**config.mk**
```make
export PLATFORM = asap7
export DESIGN_NAME = life_engine
export DESIGN_NICKNAME = d
export VERILOG_FILES = /design/src/rtl/life_engine.sv
export SDC_FILE = /design/constraint.sdc
export NUM_CORES = 1
export LEC_CHECK = 0
export ABC_AREA = 0
export BUFFER_PORTS_ARGS = -buffer_cell BUFx2_ASAP7_75t_R
export CAP_MARGIN = 15
export CORE_MARGIN = 3
export CORE_UTILIZATION = 60
export CORNER = BC
export DETAILED_ROUTE_END_ITERATION = 6
export GPL_ROUTABILITY_DRIVEN = 0
export PLACE_DENSITY = 0.79
export SLEW_MARGIN = 20
export SYNTH_ARGS = -nofsm -noshare
export SYNTH_HDL_FRONTEND = slang
export SYNTH_SLANG_ARGS = --single-unit
```
**constraint.sdc**
```tcl
# times in ps, capacitances in fF
create_clock -name clk -period 970 [get_ports clk]
set_input_delay 194 -clock clk [delete_from_list [all_inputs] [get_ports clk]]
set_output_delay 194 -clock clk [all_outputs]
set_load 1 [all_outputs]
```
**src/rtl/life_engine.sv**
```systemverilog
// life_engine: Conway's Game of Life on a small bounded board.
// The displayed board (disp) is held stable while the next generation is built
// one cell per cycle into a scratch board (work), then copied across in one cycle.
//
// state      | meaning
// -----------+----------------------------------------------------------
// ST_IDLE    | counting frame ticks (when run=1) toward the next generation
// ST_COMPUTE | writing work[idx] = next state of cell idx, one cell per cycle
// ST_COMMIT  | disp <= work, gen_count++, gen_done pulse
module life_engine #(
  parameter int BIT_WIDTH      = 3,
  parameter int BIT_HEIGHT     = 3,
  parameter int FRAMES_PER_GEN = 60,
  parameter logic [(1 << (BIT_WIDTH + BIT_HEIGHT)) - 1:0] SEED = 64'h0000_0000_0000_0008
) (
  input  logic                            clk,
  input  logic                            reset,
  input  logic                            frame_tick,
  input  logic                            run,
  input  logic                            load,
  input  logic [BIT_WIDTH+BIT_HEIGHT-1:0] rd_addr,
  output logic                            rd_data,
  output logic                            busy,
  output logic                            gen_done,
  output logic [15:0]                     gen_count
);

  localparam int AW     = BIT_WIDTH + BIT_HEIGHT;
  localparam int CELLS  = 1 << AW;
  localparam int WIDTH  = 1 << BIT_WIDTH;
  localparam int HEIGHT = 1 << BIT_HEIGHT;
  localparam int FCW    = (FRAMES_PER_GEN > 1) ? $clog2(FRAMES_PER_GEN) : 1;
  localparam logic [FCW-1:0] FRAME_LAST = FCW'(FRAMES_PER_GEN - 1);
  localparam logic [AW-1:0]  IDX_LAST   = AW'(CELLS - 1);

  typedef enum logic [1:0] {
    ST_IDLE,
    ST_COMPUTE,
    ST_COMMIT
  } state_t;

  state_t           r_state;
  state_t           w_state_nxt;
  logic [CELLS-1:0] r_disp;
  logic [CELLS-1:0] r_work;
  logic [AW-1:0]    r_idx;
  logic [FCW-1:0]   r_frame_cnt;
  logic [15:0]      r_gen_count;

  logic                  w_tick_run;
  logic                  w_gen_trig;
  logic [BIT_HEIGHT-1:0] w_row;
  logic [BIT_WIDTH-1:0]  w_col;
  logic [3:0]            w_nbr_cnt;
  logic                  w_alive;
  logic                  w_next_cell;

  assign w_tick_run = frame_tick & run;
  assign w_gen_trig = (r_state == ST_IDLE) & w_tick_run & (r_frame_cnt == FRAME_LAST);

  assign w_row = r_idx[AW-1:BIT_WIDTH];
  assign w_col = r_idx[BIT_WIDTH-1:0];

  // Count live 8-connected neighbours of cell idx; positions off the board are dead.
  always_comb begin
    int            nr;
    int            nc;
    logic [AW-1:0] nb_addr;
    w_nbr_cnt = 4'd0;
    nr        = 0;
    nc        = 0;
    nb_addr   = '0;
    for (int dr = -1; dr <= 1; dr++) begin
      for (int dc = -1; dc <= 1; dc++) begin
        if (!(dr == 0 && dc == 0)) begin
          nr = int'(w_row) + dr;
          nc = int'(w_col) + dc;
          if (nr >= 0 && nr < HEIGHT && nc >= 0 && nc < WIDTH) begin
            nb_addr   = AW'(nr * WIDTH + nc);
            w_nbr_cnt = w_nbr_cnt + {3'b000, r_disp[nb_addr]};
          end
        end
      end
    end
  end

  assign w_alive     = r_disp[r_idx];
  assign w_next_cell = (w_nbr_cnt == 4'd3) | (w_alive & (w_nbr_cnt == 4'd2));

  // State register.
  always_ff @(posedge clk or posedge reset) begin
    if (reset) begin
      r_state <= ST_IDLE;
    end else begin
      r_state <= w_state_nxt;
    end
  end

  // Next-state logic; load overrides everything, including a coincident trigger.
  always_comb begin
    w_state_nxt = r_state;
    if (load) begin
      w_state_nxt = ST_IDLE;
    end else begin
      case (r_state)
        ST_IDLE:    if (w_gen_trig) w_state_nxt = ST_COMPUTE;
        ST_COMPUTE: if (r_idx == IDX_LAST) w_state_nxt = ST_COMMIT;
        ST_COMMIT:  w_state_nxt = ST_IDLE;
        default:    w_state_nxt = ST_IDLE;
      endcase
    end
  end

  // Board, cell index, frame counter and generation counter updates.
  always_ff @(posedge clk or posedge reset) begin
    if (reset) begin
      r_disp      <= SEED;
      r_work      <= '0;
      r_idx       <= '0;
      r_frame_cnt <= '0;
      r_gen_count <= 16'd0;
    end else if (load) begin
      r_disp      <= SEED;
      r_work      <= '0;
      r_idx       <= '0;
      r_frame_cnt <= '0;
      r_gen_count <= 16'd0;
    end else begin
      case (r_state)
        ST_IDLE: begin
          if (w_tick_run) begin
            if (r_frame_cnt == FRAME_LAST) begin
              r_frame_cnt <= '0;
              r_idx       <= '0;
            end else begin
              r_frame_cnt <= r_frame_cnt + 1'b1;
            end
          end
        end
        ST_COMPUTE: begin
          // Reads come only from disp, so writing work in place is safe.
          r_work[r_idx] <= w_next_cell;
          r_idx         <= r_idx + 1'b1;
        end
        ST_COMMIT: begin
          r_disp      <= r_work;
          r_gen_count <= r_gen_count + 16'd1;
        end
        default: begin
          r_idx <= '0;
        end
      endcase
    end
  end

  assign rd_data   = r_disp[rd_addr];
  assign busy      = (r_state != ST_IDLE);
  // A load arriving during COMMIT cancels the commit, so it must also cancel the pulse.
  assign gen_done  = (r_state == ST_COMMIT) & ~load;
  assign gen_count = r_gen_count;

endmodule

```
==> results of run 1 <==
==> state kept, by name, indices dropped and copies added (netlist names) <==
signal	flops
r_state	2
r_frame_cnt	6
r_work	64
r_disp	64
r_idx	6
gen_count	16
==> cells in the final DEF, fill, tap and decap left out, drive strengths merged, types with 30 or more instances in the layout <==
master / instances
DFFASRHQN: 158
INV: 110
BUF: 58
TIEHI: 158
OAI22: 66
OA211: 102
OR2: 34
AO21: 84
AND3: 62
OA21: 55
AND2: 82
OR3: 68
NAND2: 105
OAI21: 46
OR4: 30
==> routing by layer <==
layer  vias up  routed length [um]  global-route usage [%]
M2        7215                1330                    20.6
M1        4590                   -                       -
M4          92                 569                    2.97
M6           0                   3                       0
M7           -                   0                       0
M3        1107                2040                    18.2
M5           2                 108                    2.03
==> worst max path at each step <==
stage               startpoint          to  slack, ps  cells after the start
finish                r_idx[1]  r_work[12]        199                     15
global route          r_idx[0]  r_work[62]        223                     15
floorplan                reset   r_disp[3]        366                      1
detailed placement    r_idx[0]  r_work[62]        271                     15
CTS                   r_idx[0]  r_work[62]        267                     15
global placement      r_idx[0]  r_work[12]        275                     15
==> through the flow <==
step	power (mW)	cell area [sq um]
after floorplan	0.487	178
after detailed placement	0.510	176
after global routing	0.763	182
after CTS	0.737	182
after global placement	0.507	176
final	0.748	182
==> layout make-up <==
cell class	count	area, sq um	area share [%]
multi-input combinational	901	98.2	53.9
sequential	158	59.9	32.9
tap	122	3.56	1.95
inverter	100	4.42	2.42
timing repair buffer	40	3.37	1.85
clock inverter	14	2.23	1.22
clock buffer	18	3.60	1.98
tie	158	6.91	3.79
==> cell families after synthesis <==
kind of cell               count (synthesis)  share of synthesized area, %
and+or+nand+nor                          447                          24.6
DFF                                      158                          35.1
buffers and inverters                    200                          7.36
xor gates and xnor gates                  30                          2.82
AOI/OAI and AO/OA                        422                          30.0
adders and majority gates                  2                         0.154
other                                      1                        0.0256
==> critical path, cell delays in order (launching register included) <==
cell         delay [ps]
DFFASRHQNx1          42
BUFx6f               25
INVx2               111
AOI211x1             43
OR4x1                31
OA211x2              28
OA22x2               19
OA211x2              37
AND2x4               23
OR4x2                40
NAND3x2              21
AO211x2              24
OA211x2              19
AND4x1               81
BUFx3                49
OA21x2               29
==> power groups by stage <==
stage                     Combinational, mW  Sequential, mW  Clock, mW
after global routing                  0.386           0.140      0.237
after CTS                             0.367           0.140      0.230
after global placement                0.364           0.143          0
after floorplan                       0.343           0.144          0
final                                 0.379           0.140      0.229
after detailed placement              0.367           0.143          0
==> results.md, run 1 <==
* Post-synth top area cell: DFFASRHQNx1
* Post-CTS Setup Inserts at 0
* Hold_ws at 36.3 ps
* Rows at 61
* Clock buffer depth at 2
* H-tree depth at 4
* P&R area growth vs syn at 6.75%
* Yosys warning count at 1
* Critical path required time at ~1000 ps
* Max IR drop VDD at 0.00148 V
* Net Switching at between 0.3 and 0.4 mW
* Vias in the first global route at 11078
* Leak pwr at just under 100 nW
* R2R setup slack at 199 ps
* Total Nets Final at 1387
* Hold_sp: r_work[47]
* Ys async rst share at between 90% and 100%
* Share of cells above drive strength 1 at 30.7%
* Routed Antenna Nets at 0
* Flop pwr share at 18.7%
* Switching Fraction at approximately 44%
* Clock transition at path regs at 15 ps
* Boundary pin count at 30
* Max Slew Vio Count at 33
* Total wire length at 4050 um
* CTS Buf Count at 17
* Clock sink count at 158
* Power Dens Cells at 4100 mW/mm^2
* RSZ-0062 raised after global routing: false
* Largest cells by area after synthesis: DFFASRHQNx1 (35%), OA211x2 (7.0%), OAI22x1 (5.6%)
* Total gr overflow at 0
* Die Wd at about 23 um
* Crit path kind: register to register
* Via count at 13006
* Vias/cell at 8.61
* PortBufs at 29
* Crit path DAT at approximately 820 ps
* Main synth FF type: DFFASRHQNx1
* Reg-to-reg endpoint: r_work[12]
* Clock share of power at between 30% and 40%
* Antenna diodes at 0
* Yosys reg bits at 158
* Hold EP: r_disp[47]
* Failing checks: max-slew violations
* Max FO, Critical Path at around 130
* DR WL/cell at 2.68 um
* Min-Delay Path Class: register to register
* Final Hold Vio Count at 0
* Least-Margin Pin Slew at 329 ps
* Slew HR at -2.87%
* Final Critical Period at 771 ps
* Die Y at 22.9 um
* Maxcap violations at 0
* Hold-fix buffers, CTS at 0
* RR Startpoint: r_idx[1]
* Crit share post-route at 79.5%
* Syn Inst Count at 1260
* Core Region at approximately 280 sq um
* Setup violators final at 0
* Worst-Skew Late Latency at 66 ps
* Core Util, Final at 65.9%
* Synthesized cell area at 171 sq um
* Endpoint class of the critical path: register
* Mapped Avg Cell Area at 0.135 sq um
* Worst hold path depth at 1
* Non-Filler Instances at 1511
* Status: finished, violations left
* Dpl ws at 271 ps
* Largest net degree at the start of global routing at between 100 and 150
* Initial drt markers at 554
* Worst setup SP type: register
* CTS resizes at 0
* Initial Util at 61.7%
* Worst r2r path cells at 15
* Seq/Total Area, Yosys at 35.1%
* CTS tree: done
* Comb pwr share at 50.8%
* Die ar. at 523 sq um
* Drt drc at 0
* Synth cell count leaders: DFFASRHQNx1 (158), NAND2x1 (105), OA211x2 (102)
* Layout fillers at 1451
* CTS Root Cell: BUFx4
* Fin Clk Skew at 5.32 ps
* Final HPWL DP at slightly below 3000 um
* First-pass GRT wire length at between 6000 and 7000 um
* Final WS setup at about 200 ps
* Setup TNS at 0 ps
* Synth cell types at 44
* Top-area cell type share of the netlist area at 35.1%
* First-pass DRT Iterations at 5
* Pint at 0.422 mW
* Count leader, synth: DFFASRHQNx1
* Max Fclk at 1300 MHz
* Gr usage total at 9.00%
* Cells after DPL at 1479
Power figures use the tool's default switching activity.
==> inputs of run 2 (changes only) <==
==> constraint.sdc (replaced) <==
# times in ps, capacitances in fF
create_clock -name clk -period 810 [get_ports clk]
set_input_delay 162 -clock clk [delete_from_list [all_inputs] [get_ports clk]]
set_output_delay 162 -clock clk [all_outputs]
set_load 1 [all_outputs]
==> results.md, run 2 (synthesized netlist as in run 1, its figures left out) <==
* Drt drc at 0 (unchanged)
* Final Critical Period at 667 ps (was 771 ps)
* Comb pwr share at 50.0% (was 50.8%)
* Flop pwr share at 19.1% (was 18.7%)
* CP max stage delay at 80 ps (was 111 ps)
* Max Fclk at 1500 MHz (was 1300 MHz)
* CTS Buf Count at 17 (unchanged)
* Worst-Skew Late Latency at 69 ps (was 66 ps)
* Post-CTS Setup Inserts at 0 (unchanged)
* Vias in the first global route at 11237 (was 11078)
* Power Dens Cells at 4890 mW/mm^2 (was 4100 mW/mm^2)
* Die ar. at 523 sq um (unchanged)
* Reg area at 59.9 sq um (unchanged)
* M3 WL post-DR at 2080 um (was 2040 um)
* Final Hold Vio Count at 0 (unchanged)
* Worst Path Buf+Inv at 3 (unchanged)
* Endpoint class of the critical path: register (unchanged)
* Clock share of power at 30.9% (was 30.6%)
* Pint at 0.514 mW (was 0.422 mW)
* Clock buffer depth at 2 (unchanged)
* Most frequent cells in the layout: DFFASRHQNx1 (158), TIEHIx1 (158), NAND2x1 (105) (unchanged)
* Initial Util at 61.7% (unchanged)
* First-pass GRT wire length at 6250 um (was 6130 um)
* Crit path DAT at 715 ps (was 820 ps)
* First-pass DRT Iterations at 4 (was 5)
* Total gr overflow at 0 (unchanged)
* Gr usage total at 9.14% (was 9.00%)
* DR WL/cell at 2.71 um (was 2.68 um)
* Routed Antenna Nets at 0 (unchanged)
* Share of cells above drive strength 1 at 30.8% (was 30.7%)
* Routed wl M4 at 547 um (was 569 um)
* Maxcap violations at 0 (unchanged)
* CTS resizes at 0 (unchanged)
* Antenna diodes at 0 (unchanged)
* Net Switching at 0.375 mW (was 0.325 mW)
* Hold_ws at 36.0 ps (was 36.3 ps)
* Setup TNS at 0 ps (unchanged)
* Die Y at 22.9 um (unchanged)
* Critical path required time at 858 ps (was 1019 ps)
* Slew HR at 23.2% (was -2.87%)
* Min-Delay Path Class: register to register (unchanged)
* Crit share post-route at 82.3% (was 79.5%)
* Total Nets Final at 1389 (was 1387)
* Max FO, Critical Path at 62 (was 128)
* Most used cell, CP: OA211x2 (unchanged)
* Final WS setup at 143 ps (was 199 ps)
* Die Wd at 22.9 um (unchanged)
* Setup violators final at 0 (unchanged)
* CTS tree: done (unchanged)
* Core Util, Final at 65.8% (was 65.9%)
* Cells along the critical path: BUFx6f, BUFx3, NAND2x1, OA211x2, OR4x1, OA211x2, OA22x2, OA211x2, AND2x4, OR4x2, NAND3x2, AO211x2, OA211x2, AND4x1, BUFx6f, OA21x2 (was BUFx6f, INVx2, AOI211x1, OR4x1, OA211x2, OA22x2, OA211x2, AND2x4, OR4x2, NAND3x2, AO211x2, OA211x2, AND4x1, BUFx3, OA21x2)
* Multi-input gate area at 98.2 sq um (unchanged)
* P&R area growth vs syn at 6.63% (was 6.75%)
* CTS Root Cell: BUFx4 (unchanged)
* Core Region at 277 sq um (unchanged)
* Dpl ws at 181 ps (was 271 ps)
* Switching Fraction at 42.2% (was 43.5%)
* Clock transition at path regs at 13 ps (was 15 ps)
* Max IR drop VDD at 0.00221 V (was 0.00148 V)
* Final HPWL DP at 2930 um (was 2880 um)
* Max Slew Vio Count at 0 (was 33)
* H-tree depth at 4 (unchanged)
* Vias/cell at 8.67 (was 8.61)
* Wl on M2 at 1370 um (was 1330 um)
* Via count at 13113 (was 13006)
* Hold-fix buffers, CTS at 0 (unchanged)
* Fin Clk Skew at 11.0 ps (was 5.32 ps)
* RSZ-0062 raised after global routing: false (unchanged)
* Crit path kind: register to register (unchanged)
* Worst setup SP type: register (unchanged)
* Leak pwr at 98.7 nW (was 98.4 nW)
* Rows at 61 (unchanged)
* Layout fillers at 1455 (was 1451)
* Top Family by Delay on Critical Path: simple AND/OR/NAND/NOR gates (was compound AO/OA/AOI/OAI gates)
* Status: finished, final reports clean (was finished, violations left)
* Largest net degree at the start of global routing at 91 (was 129)
* Boundary pin count at 30 (unchanged)
* Total wire length at 4100 um (was 4050 um)
* Initial drt markers at 454 (was 554)
* PortBufs at 29 (unchanged)
* Clock sink count at 158 (unchanged)
* Crit-path slowest cell: DFFASRHQNx1 (was INVx2)
* Least-Margin Pin Slew at 246 ps (was 329 ps)
-- run 2: worst paths after layout --
check / cells past startpoint / start / slack (ps) / to
max: 16 / r_idx[1] / 143 / r_work[61]
min: 1 / r_work[51] / 36 / r_disp[51]
min reg2reg: 1 / r_work[51] / 36 / r_disp[51]
max reg2reg: 16 / r_idx[1] / 143 / r_work[61]
min in group asynchronous: 2 / reset / 121 / r_work[57]
max in group asynchronous: 3 / reset / 530 / r_idx[5]
-- run 2: metrics by stage --
step / instance area, sq um / cells / total power [mW]
detailed placement: 176 / 1481 / 0.609
global placement: 176 / 1481 / 0.607
floorplan: 178 / 1417 / 0.583
finish: 182 / 1513 / 0.890
CTS: 182 / 1513 / 0.882
global route: 182 / 1513 / 0.913
-- run 2: final cells by class --
cell class / instances / share of cell area [%]
clock buffers: 22 / 2.34
tie cells: 158 / 3.80
clock inverters: 10 / 0.721
inverters: 100 / 2.43
well taps: 122 / 1.95
multi-input cells: 901 / 54.0
flip-flops and latches: 158 / 32.9
repair buffers: 42 / 1.88
-- run 2: metal layers --
layer,GRT usage [%],vias to the layer above,part of all wire (%)
M1,-,4594,-
M2,20.9,7287,33
M3,18.9,1136,51
M4,2.43,94,13
M5,2.11,2,2.7
M6,0,0,0
M7,0,-,0
-- run 2: worst reg2reg max path, stage delays in order (launching register included) --
cell         delay [ps]
DFFASRHQNx1          80
BUFx6f               38
BUFx3                86
NAND2x1              14
OA211x2              29
OR4x1                28
OA211x2              29
OA22x2               20
OA211x2              37
AND2x4               23
OR4x2                40
NAND3x2              22
AO211x2              25
OA211x2              19
AND4x1               73
BUFx6f               45
OA21x2               45
-- run 2: power by group through the flow --
stage               Clock [mW]  Sequential (mW)  Combinational, mW
global placement             0            0.174              0.433
detailed placement           0            0.174              0.435
CTS                      0.276            0.170              0.436
floorplan                    0            0.172              0.411
finish                   0.275            0.170              0.445
global route             0.286            0.170              0.456
==> inputs of run 3 (changes only) <==
==> constraint.sdc (replaced) <==
# times in ps, capacitances in fF
create_clock -name clk -period 640 [get_ports clk]
set_input_delay 128 -clock clk [delete_from_list [all_inputs] [get_ports clk]]
set_output_delay 128 -clock clk [all_outputs]
set_load 1 [all_outputs]
==> results.md, run 3 (synthesized netlist as in run 1, its figures left out) <==
* Max IR drop VDD at 0.00282 V (was 0.00221 V)
* Maxcap violations at 0 (unchanged)
* Worst setup path endpoint: r_work[11] (was r_work[61])
* Share of cells above drive strength 1 at 31.2% (was 30.8%)
* Post-CTS Setup Inserts at 0 (unchanged)
* Final HPWL DP at 2960 um (was 2930 um)
* Vias in the first global route at 11236 (was 11237)
* Crit share post-route at 90.6% (was 82.3%)
* Clock share of power at 30.7% (was 30.9%)
* Leak pwr at 99.7 nW (was 98.7 nW)
* Die Y at 22.9 um (unchanged)
* Worst r2r path cells at 15 (was 16)
* Die ar. at 523 sq um (unchanged)
* Tot Pwr at 1.12 mW (was 0.890 mW)
* Critical path required time at 691 ps (was 858 ps)
* CTS Buf Count at 17 (unchanged)
* R2R setup slack at 60 ps (was 143 ps)
* CTS resizes at 0 (unchanged)
* Vias/cell at 8.55 (was 8.67)
* Power Dens Cells at 6100 mW/mm^2 (was 4890 mW/mm^2)
* Fin Clk Skew at 13.9 ps (was 11.0 ps)
* Routed Antenna Nets at 0 (unchanged)
* RR Startpoint: r_idx[0] (was r_idx[1])
* Setup violators final at 0 (unchanged)
* Max Fclk at 1720 MHz (was 1500 MHz)
* Via count at 13005 (was 13113)
* Initial Util at 61.7% (unchanged)
* First-pass GRT wire length at 6140 um (was 6250 um)
* H-tree depth at 4 (unchanged)
* Drt drc at 0 (unchanged)
* Total gr overflow at 0 (unchanged)
* Worst Setup SP: r_idx[0] (was r_idx[1])
* Max FO, Critical Path at 66 (was 62)
* Hold-fix buffers, CTS at 0 (unchanged)
* Most frequent cells in the layout: DFFASRHQNx1 (158), TIEHIx1 (158), NAND2x1 (105) (unchanged)
* Largest net degree at the start of global routing at 94 (was 91)
* Core Region at 277 sq um (unchanged)
* Core Util, Final at 66.4% (was 65.8%)
* Clock sink count at 158 (unchanged)
* Flop pwr share at 19.1% (about the same)
* Boundary pin count at 30 (unchanged)
* CTS Root Cell: BUFx4 (unchanged)
* Status: finished, final reports clean (unchanged)
* CP max stage delay at 74 ps (was 80 ps)
* Rows at 61 (unchanged)
* Comb pwr share at 50.2% (was 50.0%)
* Pint at 0.631 mW (was 0.514 mW)
* Slew HR at 31.6% (was 23.2%)
* Crit-path slowest cell: AND3x1 (was DFFASRHQNx1)
* CTS tree: done (unchanged)
* Worst setup SP type: register (unchanged)
* Crit path DAT at 631 ps (was 715 ps)
* Setup TNS at 0 ps (unchanged)
* PortBufs at 29 (unchanged)
* Switching Fraction at 43.7% (was 42.2%)
* Die Wd at 22.9 um (unchanged)
* Cells along the critical path: BUFx3, AND3x1, XNOR2x2, OR3x1, OA211x2, OA21x2, AO211x2, AND2x4, OR4x2, NAND3x2, AO211x2, OA211x2, AND4x1, BUFx6f, OA21x2 (was BUFx6f, BUFx3, NAND2x1, OA211x2, OR4x1, OA211x2, OA22x2, OA211x2, AND2x4, OR4x2, NAND3x2, AO211x2, OA211x2, AND4x1, BUFx6f, OA21x2)
* RSZ-0062 raised after global routing: false (unchanged)
* Min-Delay Path Class: register to register (unchanged)
* Worst-Skew Late Latency at 71 ps (was 69 ps)
* Initial drt markers at 463 (was 454)
* Reg-to-reg endpoint: r_work[11] (was r_work[61])
* Total wire length at 4020 um (was 4100 um)
* Total Nets Final at 1397 (was 1389)
* Crit path kind: register to register (unchanged)
* DR WL/cell at 2.64 um (was 2.71 um)
* Least-Margin Pin Slew at 219 ps (was 246 ps)
* Gr usage total at 8.93% (was 9.14%)
* P&R area growth vs syn at 7.56% (was 6.63%)
* First-pass DRT Iterations at 4 (unchanged)
* Endpoint class of the critical path: register (unchanged)
* Net Switching at 0.489 mW (was 0.375 mW)
* Clock transition at path regs at 14 ps (was 13 ps)
* Max Slew Vio Count at 0 (unchanged)
* Final Hold Vio Count at 0 (unchanged)
* Final Critical Period at 580 ps (was 667 ps)
* Clock buffer depth at 2 (unchanged)
* Antenna diodes at 0 (unchanged)
==> run 3: cell types whose count changed in the layout (fill, tap and decap cells not counted), moves of 2 or more <==
cell / delta
BUFx12: -2
BUFx3: +5
BUFx6f: +3
CKINVDCx6p67: +3
INVx3: -3
INVx4: +2
==> run 3: through the flow <==
step                instances  setup slack [ps]  hold WS [ps]  area, sq um
finish                   1521              60.0          34.7          184
global route             1521              52.2          36.7          184
CTS                      1521              77.9          36.2          184
detailed placement       1489              80.3          38.8          177
global placement         1489              84.0          38.6          177
floorplan                1417               102          37.6          178
==> run 3: power groups by stage <==
stage | Combinational (mW) | Sequential [mW] | Clock [mW]
2_1_floorplan | 0.520 | 0.218 | 0
3_3_place_gp | 0.549 | 0.219 | 0
3_5_place_dp | 0.551 | 0.219 | 0
4_1_cts | 0.552 | 0.214 | 0.345
5_1_grt | 0.579 | 0.214 | 0.356
6_report | 0.562 | 0.214 | 0.344
==> run 3: layer usage <==
metal	up-vias	GRT usage, %	wire length [um]
M4	95	2.39	532
M1	4610	-	-
M7	-	0	0
M5	4	2.09	120
M2	7231	20.4	1350
M3	1065	18.3	2020
M6	0	0.0455	2
==> run 3: how the worst min path moves through the flow <==
stage,start,endpoint,cells past startpoint
floorplan,r_disp[9],r_disp[9],1
global placement,r_work[32],r_disp[32],1
detailed placement,r_work[40],r_disp[40],1
CTS,r_work[48],r_disp[48],1
global route,r_work[27],r_disp[27],1
finish,r_work[7],r_disp[7],1
==> run 3: critical path, delay by kind of cell, from the launching register on <==
family / cells / cell delay (ps)
buffers and inverters: 2 / 67
and+or+nand+nor: 6 / 225
xor gates and xnor gates: 1 / 42
DFF: 1 / 43
AOI/OAI and AO/OA: 6 / 139
==> run 3: layout make-up <==
class / count / area [sq um]
multi-input cells: 901 / 98.2
flip-flops and latches: 158 / 59.9
well taps: 122 / 3.56
repair buffers: 50 / 4.30
clock inverters: 14 / 2.74
fillers: 1450 / 93.0
inverters: 100 / 4.42
clock buffers: 18 / 3.54
tie cells: 158 / 6.91
